[src/rtl/reaction_delay_timer.sv]
// Random-delay GO generator for the reaction-time game: IDLE -> WAIT (ms countdown) -> GO.
// Optional reaction measurement/timeout enabled by REACTION_DELAY_TIMER_MEASURE_EN.
module reaction_delay_timer #(
  parameter int N           = 8,
  parameter int TICK_CYCLES = 50000,
  parameter int MIN_MS      = 1000,
  parameter int STEP_MS     = 8,
  parameter int CNT_W       = 16,
  parameter int TIMEOUT_MS  = 9999
) (
  input  logic             clk,
  input  logic             iReset,
  input  logic [N-1:0]     iRandom,
  input  logic             iStart,
  input  logic             iButton,
  output logic             oBusy,
  output logic             oGo,
  output logic             oDone,
  output logic             oFalseStart,
  output logic [CNT_W-1:0] oDelayMs,
  output logic [CNT_W-1:0] oReactionMs,
  output logic             oTimeout
);

  localparam int PRE_W = (TICK_CYCLES > 1) ? $clog2(TICK_CYCLES) : 1;
  localparam logic [PRE_W-1:0] PRE_LAST = PRE_W'(TICK_CYCLES - 1);
  localparam longint MAX_D = longint'(MIN_MS) + ((longint'(1) << N) - 1) * longint'(STEP_MS);

  if (MAX_D >= (longint'(1) << CNT_W)) begin : g_bad_delay_range
    $error("reaction_delay_timer: MIN_MS + (2^N-1)*STEP_MS does not fit in CNT_W bits");
  end
  if (longint'(TIMEOUT_MS) >= (longint'(1) << CNT_W)) begin : g_bad_timeout
    $error("reaction_delay_timer: TIMEOUT_MS does not fit in CNT_W bits");
  end

  typedef enum logic [1:0] {IDLE, WAIT, GO} state_e;

  state_e             state_q, state_d;
  logic [PRE_W-1:0]   pre_q, pre_d;
  logic [CNT_W-1:0]   rem_q, rem_d;
  logic               go_q, go_d;
  logic               done_q, done_d;
  logic               fs_q, fs_d;
  logic [CNT_W-1:0]   dly_q, dly_d;
  logic               tick;
  logic               to_hit;
  logic [CNT_W-1:0]   delay_w;

  assign tick    = (pre_q == PRE_LAST);
  assign delay_w = CNT_W'(MIN_MS) + CNT_W'(iRandom) * CNT_W'(STEP_MS);

`ifdef REACTION_DELAY_TIMER_MEASURE_EN
  logic [CNT_W-1:0] cnt_q, cnt_d;
  logic [CNT_W-1:0] react_q, react_d;
  logic             tout_q, tout_d;

  // Timeout fires on the tick that would bring the count to TIMEOUT_MS.
  assign to_hit = tick && (cnt_q == CNT_W'(TIMEOUT_MS - 1));

  always_comb begin
    cnt_d   = '0;
    react_d = react_q;
    tout_d  = 1'b0;
    if (state_q == GO) begin
      cnt_d = tick ? cnt_q + CNT_W'(1) : cnt_q;
      if (iButton) begin
        react_d = cnt_q;
      end else if (to_hit) begin
        react_d = CNT_W'(TIMEOUT_MS);
        tout_d  = 1'b1;
      end
    end
  end

  always_ff @(posedge clk) begin
    if (iReset) begin
      cnt_q   <= '0;
      react_q <= '0;
      tout_q  <= 1'b0;
    end else begin
      cnt_q   <= cnt_d;
      react_q <= react_d;
      tout_q  <= tout_d;
    end
  end

  assign oReactionMs = react_q;
  assign oTimeout    = tout_q;
`else
  assign to_hit      = 1'b0;
  assign oReactionMs = '0;
  assign oTimeout    = 1'b0;
`endif

  always_ff @(posedge clk) begin
    if (iReset) begin
      state_q <= IDLE;
      pre_q   <= '0;
      rem_q   <= '0;
      go_q    <= 1'b0;
      done_q  <= 1'b0;
      fs_q    <= 1'b0;
      dly_q   <= '0;
    end else begin
      state_q <= state_d;
      pre_q   <= pre_d;
      rem_q   <= rem_d;
      go_q    <= go_d;
      done_q  <= done_d;
      fs_q    <= fs_d;
      dly_q   <= dly_d;
    end
  end

  always_comb begin
    state_d = state_q;
    pre_d   = pre_q;
    rem_d   = rem_q;
    case (state_q)
      IDLE: begin
        if (iStart) begin
          state_d = WAIT;
          pre_d   = '0;
          rem_d   = delay_w;
        end
      end
      WAIT: begin
        pre_d = tick ? '0 : pre_q + PRE_W'(1);
        if (tick) rem_d = rem_q - CNT_W'(1);
        // A press on the final tick still counts as a false start.
        if (iButton)                       state_d = IDLE;
        else if (tick && rem_q == CNT_W'(1)) state_d = GO;
      end
      GO: begin
        pre_d = tick ? '0 : pre_q + PRE_W'(1);
        if (iButton || to_hit) state_d = IDLE;
      end
      default: state_d = IDLE;
    endcase
  end

  always_comb begin
    go_d   = (state_d == GO);
    done_d = (state_q == GO) && iButton;
    fs_d   = (state_q == WAIT) && iButton;
    dly_d  = ((state_q == IDLE) && iStart) ? delay_w : dly_q;
  end

  assign oBusy       = (state_q != IDLE);
  assign oGo         = go_q;
  assign oDone       = done_q;
  assign oFalseStart = fs_q;
  assign oDelayMs    = dly_q;

endmodule

[config.mk]
export PLATFORM = asap7
export DESIGN_NAME = reaction_delay_timer
export DESIGN_NICKNAME = d
export VERILOG_FILES = /design/src/rtl/reaction_delay_timer.sv
export SDC_FILE = /design/constraint.sdc
export NUM_CORES = 1
export LEC_CHECK = 0
export BUFFER_PORTS_ARGS = -buffer_cell BUFx2_ASAP7_75t_R
export CORE_ASPECT_RATIO = 0.8
export CORE_MARGIN = 2
export CORE_UTILIZATION = 35
export CORNER = TC
export DETAILED_ROUTE_END_ITERATION = 10
export GPL_TIMING_DRIVEN = 0
export PLACE_DENSITY = 0.65
export SLEW_MARGIN = 20
export SYNTH_ARGS = -nofsm -noshare
export SYNTH_HDL_FRONTEND = slang
export SYNTH_SLANG_ARGS = --single-unit
[constraint.sdc]
# times in ps, capacitances in fF
create_clock -name clk -period 360 [get_ports clk]
set_input_delay 36 -clock clk [delete_from_list [all_inputs] [get_ports clk]]
set_output_delay 36 -clock clk [all_outputs]
set_load 0.5 [all_outputs]
==> results of run 1 <==
per-layer routing:
layer / vias to the layer above / track usage / share of wire
M7: - / 0 / 0
M3: 114 / 0.08253 / 0.46
M5: 2 / 0.01951 / 0.048
M4: 42 / 0.01351 / 0.069
M6: 0 / 0 / 0
M1: 1084 / - / -
M2: 1412 / 0.09934 / 0.42
cell usage after synthesis, types with 2 or more instances:
| cell | number |
|---|---|
| AND2x2 | 20 |
| AND3x1 | 22 |
| AND3x2 | 2 |
| AND4x1 | 11 |
| AND5x1 | 2 |
| AO21x1 | 20 |
| AOI211x1 | 3 |
| AOI21x1 | 7 |
| BUFx2 | 32 |
| DFFHQNx1 | 45 |
| INVx1 | 30 |
| NAND2x1 | 19 |
| NOR2x1 | 10 |
| OA211x2 | 9 |
| OA21x2 | 8 |
| OAI21x1 | 9 |
| OAI22x1 | 2 |
| OR2x2 | 4 |
| OR3x1 | 8 |
| OR4x1 | 4 |
| OR5x1 | 7 |
| XNOR2x2 | 6 |
| XOR2x2 | 8 |
registers in the layout (all words and copies together) (netlist names):
name         cells
rem_q           16
pre_q           16
state_q          2
oDone            1
oFalseStart      1
oDelayMs         9
final cells by class:
cell class / instances / area [um^2] / share of cell area
multi-input combinational: 189 / 19.87 / 0.4669
sequential: 45 / 13.12 / 0.3083
buffer: 33 / 2.595 / 0.06098
tap: 66 / 1.925 / 0.04522
timing repair buffer: 25 / 1.823 / 0.04282
inverter: 30 / 1.312 / 0.03083
tie: 24 / 1.050 / 0.02467
clock buffer: 6 / 0.7144 / 0.01679
clock inverter: 2 / 0.1458 / 0.003426
worst max-delay path, delay by kind of cell (launching register included):
family	cells	cell delay (ps)
flops	1	67
simple gates	4	190
buf+inv	1	31
compound gates	2	33
logic make-up (layout without fill, tap and decap cells):
| logic type | after synthesis | count (layout) | share of synthesized area |
|---|---|---|---|
| DFF | 45 | 45 | 0.3552 |
| AOI/OAI and AO/OA | 60 | 60 | 0.1823 |
| xor gates and xnor gates | 15 | 15 | 0.06551 |
| and+or+nand+nor | 114 | 114 | 0.2901 |
| buffers and inverters | 63 | 96 | 0.1058 |
| other | 1 | 24 | 0.001184 |
power by group through the flow:
| stage | clock network, mW | registers, mW | logic (mW) |
|---|---|---|---|
| 6_report | 0.0895 | 0.163 | 0.0720 |
| 5_1_grt | 0.0969 | 0.164 | 0.0762 |
| 4_1_cts | 0.0917 | 0.163 | 0.0719 |
| 3_5_place_dp | 0 | 0.169 | 0.0715 |
| 3_3_place_gp | 0 | 0.169 | 0.0711 |
| 2_1_floorplan | 0 | 0.169 | 0.0592 |
how the worst max path moves through the flow:
| stage | end | start |
|---|---|---|
| final | rem_q[5] | pre_q[1] |
| after CTS | pre_q[15] | pre_q[0] |
| after detailed placement | rem_q[11] | pre_q[0] |
| after floorplan | pre_q[15] | pre_q[0] |
| after global routing | rem_q[11] | pre_q[0] |
| after global placement | rem_q[11] | pre_q[0] |
metrics by stage:
stage	setup WS, ps	util	total power [mW]
after floorplan	51.79	-	0.2280
after global placement	33.49	0.4100	0.2406
after detailed placement	34.62	0.4100	0.2410
after CTS	32.26	0.4192	0.3268
after global routing	18.97	0.4192	0.3368
final	28.03	0.4192	0.3247
cell usage in the layout (no fill, tap or decap), drive strengths merged:
master  count
OA21        8
INV        32
TIELO      24
OR4         5
AOI21       7
AND4       11
AOI211      3
DFFHQN     45
OAI22       2
OAI21       9
OR5         7
OR3         9
OA211       9
AND2       21
AND5        2
NOR3        1
XNOR2       7
AND3       24
NOR2       10
AO21       20
XOR2        8
AO211       1
OR2         4
BUF        64
AOI221      1
NAND2      20
repair_timing:
item,in CTS,in global routing
endpoints found under the setup margin,0,0
endpoints found under the hold margin,2,0
resized for setup,0,0
hold buffers,1,0
==> flow_metrics.env, run 1 <==
export IMPL_outcome="completed"
export IMPL_path_max_fanout=10
export IMPL_grt_pass1_wl_um=1195
export IMPL_synthArstFlopShare=0
export IMPL_place_inst=411
export IMPL_pin_count=49
export IMPL_wl_m2_um=309
export IMPL_rsz0062_at_grt="no"
export IMPL_fillers=536
export IMPL_die_x_um=15.49
export IMPL_start_util=0.3639
export IMPL_final_antenna_net_count=0
export IMPL_min_from="iButton"
export IMPL_start_kind="flip-flop"
export IMPL_power_frac_comb=0.222
export IMPL_area_growth_pct=15.19
export IMPL_yosys_area_top_type="DFFHQNx1"
export IMPL_synth_top_area_share=0.3552
export IMPL_finalMaxSlewViolations=0
export IMPL_overflow=0
export IMPL_relSlewSlack=0.7139
export IMPL_final_hold_viol_count=0
export IMPL_irDropWorstVdd_uv=1448
export IMPL_root_buffer="BUFx4"
export IMPL_cts_sinks=45
export IMPL_synth_area_top_cells="DFFHQNx1 36%, BUFx2 6.3%, AND3x1 5.2%"
export IMPL_whs_ps=6.747
export IMPL_p_clk_frac=0.276
export IMPL_yosysSeqAreaShare=0.3552
export IMPL_fin_nets=365
export IMPL_post_drt_wl_per_cell_um=1.733
export IMPL_die_area_um2=204.2
export IMPL_cts_htree_levels=2
export IMPL_crit_arrival_ps=385
export IMPL_cp_slowest_cell="DFFHQNx1"
export IMPL_tightest_slew_ps=91.55
export IMPL_yosysWarnings=1
export IMPL_fmax_mhz=3012
export IMPL_worstPathCellList="OR4x1 -> OR5x1 -> OR3x2 -> NAND2x2 -> BUFx12f -> AO21x1 -> AOI21x1"
export IMPL_whs_path_depth=3
export IMPL_via_per_inst=6.319
export IMPL_criticalPathCategory="reg2reg"
export IMPL_drc=0
export IMPL_ys_seq_elements=45
export IMPL_first_iter_violations=51
export IMPL_syn_avg_cell_area_um2=0.1240
export IMPL_place_detailed_hpwl_um=565.1
export IMPL_place_area_um2=41.63
export IMPL_setup_tns_ps=0
export IMPL_hold_path_endpoint="state_q[1]"
export IMPL_wl_m4_um=50
export IMPL_r2r_slack_ps=28
export IMPL_final_cell_area_um2=42.56
export IMPL_clock_skew_ps=5.374
export IMPL_cp_end_kind="flip-flop"
export IMPL_p_seq_frac=0.502
export IMPL_p_leak_nw=36.80
export IMPL_grt_pass1_vias=2504
export IMPL_slowest_delay_ps=67
export IMPL_grt_max_degree=15
export IMPL_min_period_ps=332.0
export IMPL_clock_latency_ps=59
export IMPL_synth_ff_type="DFFHQNx1"
export IMPL_first_pass_iters=3
export IMPL_r2r_cells=7
export IMPL_period_share=0.9221
export IMPL_finalNonFillerCells=420
export IMPL_gp_congestion=0.5382
export IMPL_routed_wl_um=728
export IMPL_vias=2654
export IMPL_synth_area_um2=36.95
export IMPL_antennaDiodeCount=0
export IMPL_hold_class="in2reg"
export IMPL_p_sw_frac=0.2829
export IMPL_reg2reg_from="pre_q[1]"
export IMPL_p_int_mw=0.2328
export IMPL_drv_cap=0
export IMPL_grt_total_usage=0.04399
export IMPL_tritoncts="built"
export IMPL_setup_viol=0
export IMPL_wl_m3_um=332
export IMPL_postCtsSetupBuffers=0
export IMPL_powerDensity_nw_per_um2=7629
export IMPL_yosysUniqueCellTypes=33
export IMPL_drive_gt1_frac=0.3616
export IMPL_r2r_end="rem_q[5]"
export IMPL_cts_path_max_buffers=2
export IMPL_design_core_area_um2=101.5
export IMPL_rows=33
export IMPL_synth_cells=298
export IMPL_die_h_um=13.19
export IMPL_switchingPower_mw=0.09186
export IMPL_clk_pin_slew_ps=28
export IMPL_place_port_buffers=24
export IMPL_cp_required_ps=413
export IMPL_cts_inserted_buffers=5
(Power assumes the default switching activity.)
==> run 2: changes to the inputs <==
--- a/config.mk
+++ b/config.mk
@@ -12,7 +12,7 @@
 export CORNER = TC
 export DETAILED_ROUTE_END_ITERATION = 10
 export GPL_TIMING_DRIVEN = 0
-export PLACE_DENSITY = 0.65
+export PLACE_DENSITY_LB_ADDON = 0.3
 export SLEW_MARGIN = 20
 export SYNTH_ARGS = -nofsm -noshare
 export SYNTH_HDL_FRONTEND = slang
==> run 2 against run 1 <==
Net effect: setup slack better by 1.8 ps; clock power up 17%; core utilization up 0.20 points; register-to-register slack better by 2 ps; global-route usage about the same; die area unchanged; largest power group unchanged.
==> flow_metrics.env, run 2 (synthesized netlist as in run 1, its figures left out) <==
export IMPL_reg2reg_from="pre_q[0]"
export IMPL_overflow=0
export IMPL_cts_htree_levels=2
export IMPL_root_buffer="BUFx4"
export IMPL_final_antenna_net_count=0
export IMPL_relSlewSlack=0.7196
export IMPL_cts_path_max_buffers=2
export IMPL_crit_buf_inv=0
export IMPL_vias=2614
export IMPL_worstPathCellList="OR4x1 -> AO211x2 -> OR5x1 -> OR5x1 -> XNOR2x1 -> AND2x4"
export IMPL_fin_nets=365
export IMPL_drive_gt1_frac=0.3598
export IMPL_crit_arrival_ps=378
export IMPL_whs_ps=8.089
export IMPL_finalMaxSlewViolations=0
export IMPL_design_core_area_um2=101.5
export IMPL_post_drt_wl_per_cell_um=1.723
export IMPL_via_per_inst=6.239
export IMPL_hold_class="in2reg"
export IMPL_p_sw_frac=0.2614
export IMPL_slowest_delay_ps=68
export IMPL_power_frac_comb=0.211
export IMPL_path_max_fanout=7
export IMPL_first_iter_violations=45
export IMPL_cts_resized_gates=0
export IMPL_rows=33
export IMPL_hold_path_endpoint="state_q[1]"
export IMPL_clock_latency_ps=58
export IMPL_setup_tns_ps=0
export IMPL_drc=0
export IMPL_cp_end_kind="flip-flop"
export IMPL_p_seq_frac=0.479
export IMPL_wl_m3_um=331
export IMPL_setup_viol=0
export IMPL_start_util=0.3639
export IMPL_die_h_um=13.19
export IMPL_irDropWorstVdd_uv=1795
export IMPL_whs_path_depth=3
export IMPL_area_growth_pct=15.74
export IMPL_first_pass_iters=4
export IMPL_fmax_mhz=3028
export IMPL_tritoncts="built"
export IMPL_min_from="iButton"
export IMPL_final_common_cell="BUFx2"
export IMPL_cp_required_ps=408
export IMPL_r2r_cells=6
export IMPL_cp_slowest_cell="DFFHQNx1"
export IMPL_grt_pass1_vias=2451
export IMPL_grt_max_degree=14
export IMPL_antennaDiodeCount=0
export IMPL_routed_wl_um=722
export IMPL_cts_inserted_buffers=5
export IMPL_drv_cap=0
export IMPL_clock_skew_ps=4.100
export IMPL_powerDensity_nw_per_um2=7966
export IMPL_gp_congestion=0.5390
export IMPL_r2r_slack_ps=30
export IMPL_cp_common_cell="OR5x1"
export IMPL_pin_count=49
export IMPL_p_clk_frac=0.309
export IMPL_fillers=520
export IMPL_period_share=0.9173
export IMPL_rsz0062_at_grt="no"
export IMPL_final_hold_viol_count=0
export IMPL_critPathTopFamily="simple AND/OR/NAND/NOR gates"
export IMPL_wl_m4_um=46
export IMPL_p_int_mw=0.2516
export IMPL_min_period_ps=330.2
export IMPL_place_detailed_hpwl_um=564.3
export IMPL_switchingPower_mw=0.08903
export IMPL_outcome="completed"
export IMPL_place_port_buffers=24
export IMPL_r2r_end="pre_q[15]"
export IMPL_grt_total_usage=0.04353
export IMPL_die_area_um2=204.2
export IMPL_postCtsSetupBuffers=0
export IMPL_criticalPathCategory="reg2reg"
export IMPL_p_leak_nw=37.19
export IMPL_power_total_mw=0.3406
export IMPL_cts_sinks=45
export IMPL_tightest_slew_ps=89.74
export IMPL_cts_hold_buf=1
export IMPL_layout_common_cells="57 x BUFx2, 45 x DFFHQNx1, 30 x INVx1"
export IMPL_clk_pin_slew_ps=26
export IMPL_die_x_um=15.49
export IMPL_grt_pass1_wl_um=1175
export IMPL_start_kind="flip-flop"
export IMPL_wl_m2_um=313
[run 2: changes by cell type in the layout (fill, tap and decap cells not counted)]
cell / delta
INVx3: -2
BUFx10: -1
BUFx24: +1
BUFx4f: +1
[run 2: power by group through the flow]
stage	combinational [mW]	sequential, mW	clock, mW
2_1_floorplan	0.0592	0.169	0
3_3_place_gp	0.0712	0.170	0
3_5_place_dp	0.0715	0.169	0
4_1_cts	0.0719	0.163	0.108
5_1_grt	0.0763	0.164	0.112
6_report	0.0720	0.163	0.105
[run 2: routing by layer]
metal,GRT usage,up-vias,part of all wire
M7,0,-,0
M4,0.01446,43,0.064
M3,0.08370,125,0.46
M6,0,0,0
M5,0.01715,2,0.043
M2,0.09684,1361,0.43
M1,-,1083,-
[run 2: worst reg2reg max path: cells and delay by family (launching register included)]
| kind | cells | stage delay [ps] |
|---|---|---|
| flops | 1 | 68 |
| xor+xnor | 1 | 18 |
| simple gates | 4 | 197 |
| compound gates | 1 | 38 |
[run 2: layout make-up]
| class | instances | area [um^2] | area share |
|---|---|---|---|
| Inverter | 30 | 1.312 | 0.03069 |
| Tap cell | 66 | 1.925 | 0.04501 |
| Timing Repair Buffer | 25 | 1.823 | 0.04262 |
| Sequential cell | 45 | 13.12 | 0.3069 |
| Clock buffer | 7 | 1.064 | 0.02489 |
| Tie cell | 24 | 1.050 | 0.02455 |
| Multi-Input combinational cell | 189 | 19.87 | 0.4647 |
| Buffer | 33 | 2.595 | 0.06069 |
[run 2: per-stage QoR]
stage                     area (um^2)  std cells  utilization  setup WS (ps)
after floorplan                 37.95        321            -          51.79
after global placement          41.63        411       0.4100          32.48
after detailed placement        41.63        411       0.4100          33.50
after CTS                       42.76        419       0.4212          30.43
after global routing            42.76        419       0.4212          19.34
final                           42.76        419       0.4212          29.79
[run 2: worst max path at each step]
stage,from,end,slack [ps],depth (start not counted)
after floorplan,pre_q[0],pre_q[15],52,6
after global placement,pre_q[0],rem_q[11],32,7
after detailed placement,pre_q[0],rem_q[11],33,7
after CTS,pre_q[0],pre_q[15],30,6
after global routing,pre_q[0],rem_q[11],19,7
final,pre_q[0],pre_q[15],30,6
==> run 3: changes to the inputs <==
--- a/config.mk
+++ b/config.mk
@@ -10,7 +10,9 @@
 export CORE_MARGIN = 2
 export CORE_UTILIZATION = 35
 export CORNER = TC
+export CTS_BUF_LIST = BUFx16f_ASAP7_75t_R
 export DETAILED_ROUTE_END_ITERATION = 10
+export GPL_ROUTABILITY_DRIVEN = 0
 export GPL_TIMING_DRIVEN = 0
 export PLACE_DENSITY_LB_ADDON = 0.3
 export SLEW_MARGIN = 20
==> run 3 against run 2 <==
Net effect: combinational power hardly changed; sequential share of layout area is 0.60 points lower; die area stayed put; power is 21% higher; routed wire length is 0.28% higher; count of clock-buffer cells in the layout is 1 lower; register-to-register slack better by 3 ps.
==> flow_metrics.env, run 3 (synthesized netlist as in run 1, its figures left out) <==
export IMPL_min_period_ps=327.2
export IMPL_grt_pass1_vias=2441
export IMPL_p_sw_frac=0.2412
export IMPL_start_kind="flip-flop"
export IMPL_drc=0
export IMPL_cp_end_kind="flip-flop"
export IMPL_setup_tns_ps=0
export IMPL_crit_arrival_ps=365
export IMPL_clock_skew_ps=3.497
export IMPL_p_seq_frac=0.404
export IMPL_first_pass_iters=4
export IMPL_postCtsSetupBuffers=0
export IMPL_power_frac_comb=0.175
export IMPL_irDropWorstVdd_uv=2411
export IMPL_r2r_slack_ps=33
export IMPL_drive_gt1_frac=0.3580
export IMPL_final_cell_area_um2=43.61
export IMPL_clk_pin_slew_ps=11
export IMPL_outcome="completed"
export IMPL_clock_latency_ps=42
export IMPL_tritoncts="built"
export IMPL_vias=2650
export IMPL_root_buffer="BUFx16f"
export IMPL_switchingPower_mw=0.09909
export IMPL_routed_wl_um=724
export IMPL_place_port_buffers=24
export IMPL_fmax_mhz=3056
export IMPL_relSlewSlack=0.7203
export IMPL_die_h_um=13.19
export IMPL_via_per_inst=6.340
export IMPL_grt_total_usage=0.04326
export IMPL_first_iter_violations=55
export IMPL_cts_resized_gates=0
export IMPL_power_total_mw=0.4108
export IMPL_rsz0062_at_grt="no"
export IMPL_start_util=0.3639
export IMPL_cp_required_ps=398
export IMPL_finalNonFillerCells=418
export IMPL_setup_viol=0
export IMPL_grt_pass1_wl_um=1170
export IMPL_fin_nets=364
export IMPL_cts_hold_buf=0
export IMPL_crit_buf_inv=0
export IMPL_place_detailed_hpwl_um=564.3
export IMPL_cts_path_max_buffers=2
export IMPL_powerDensity_nw_per_um2=9419
export IMPL_design_core_area_um2=101.5
export IMPL_cp_slowest_cell="DFFHQNx1"
export IMPL_critPathTopFamily="simple AND/OR/NAND/NOR gates"
export IMPL_cts_inserted_buffers=5
export IMPL_p_clk_frac=0.421
export IMPL_wl_m4_um=44
export IMPL_layout_common_cells="56 x BUFx2, 45 x DFFHQNx1, 30 x INVx1"
export IMPL_cts_htree_levels=2
export IMPL_die_x_um=15.49
export IMPL_p_leak_nw=38.80
export IMPL_period_share=0.9089
export IMPL_post_drt_wl_per_cell_um=1.732
export IMPL_final_hold_viol_count=0
export IMPL_place_inst=411
export IMPL_cts_sinks=45
export IMPL_rows=33
export IMPL_die_area_um2=204.2
export IMPL_tightest_slew_ps=89.51
export IMPL_final_antenna_net_count=0
export IMPL_criticalPathCategory="reg2reg"
export IMPL_wl_m2_um=317
export IMPL_antennaDiodeCount=0
export IMPL_area_growth_pct=18.03
export IMPL_pin_count=49
export IMPL_cp_common_cell="OR5x1"
export IMPL_wl_m3_um=327
export IMPL_finalMaxSlewViolations=0
export IMPL_drv_cap=0
export IMPL_overflow=0
export IMPL_final_common_cell="BUFx2"
export IMPL_p_int_mw=0.3116
export IMPL_grt_max_degree=14
export IMPL_slowest_delay_ps=64
export IMPL_worstPathCellList="OR4x1 -> AO211x2 -> OR5x1 -> OR5x1 -> XNOR2x1 -> AND2x4"
export IMPL_path_max_fanout=7
export IMPL_hold_class="in2reg"
export IMPL_place_area_um2=41.63
[run 3: worst paths after layout]
| check | from | to | cells after the start |
|---|---|---|---|
| worst max-delay path | pre_q[0] | pre_q[15] | 6 |
| worst min-delay path | iButton | state_q[1] | 2 |
| worst max register to register | pre_q[0] | pre_q[15] | 6 |
| worst min register to register | oDelayMs[7] | oDelayMs[7] | 1 |
[run 3: power groups by stage]
stage | Clock (mW) | Combinational, mW | Sequential, mW
floorplan | 0 | 0.0592 | 0.169
global placement | 0 | 0.0712 | 0.170
detailed placement | 0 | 0.0715 | 0.169
CTS | 0.176 | 0.0717 | 0.166
global route | 0.180 | 0.0761 | 0.166
finish | 0.173 | 0.0718 | 0.166
[run 3: metal layers]
metal | vias up | GRT usage | part of all wire
M7 | - | 0 | 0
M6 | 0 | 0 | 0
M5 | 4 | 0.01715 | 0.047
M4 | 39 | 0.01465 | 0.061
M3 | 122 | 0.08238 | 0.45
M2 | 1404 | 0.09686 | 0.44
M1 | 1081 | - | -
[run 3: through the flow]
stage | setup slack [ps] | hold WS [ps] | util
CTS | 33.61 | 12.69 | 0.4296
detailed placement | 33.50 | 52.08 | 0.4100
global route | 22.23 | 12.77 | 0.4296
floorplan | 51.79 | 32.47 | -
global placement | 32.48 | 51.87 | 0.4100
finish | 32.79 | 13.68 | 0.4296
[run 3: final cells by class]
class                      count  area [um^2]
multi-input combinational    189        19.87
fill                         509        57.91
buffer                        33        2.595
sequential                    45        13.12
clock buffer                   6        1.925
tie                           24        1.050
clock inverter                 1      0.05832
timing repair buffer          24        1.750
tap                           66        1.925
inverter                      30        1.312
[run 3: worst reg2reg max path, stage delays in order (launching register included)]
cell	delay, ps
DFFHQNx1	64
OR4x1	53
AO211x2	38
OR5x1	63
OR5x1	60
XNOR2x1	27
AND2x4	20
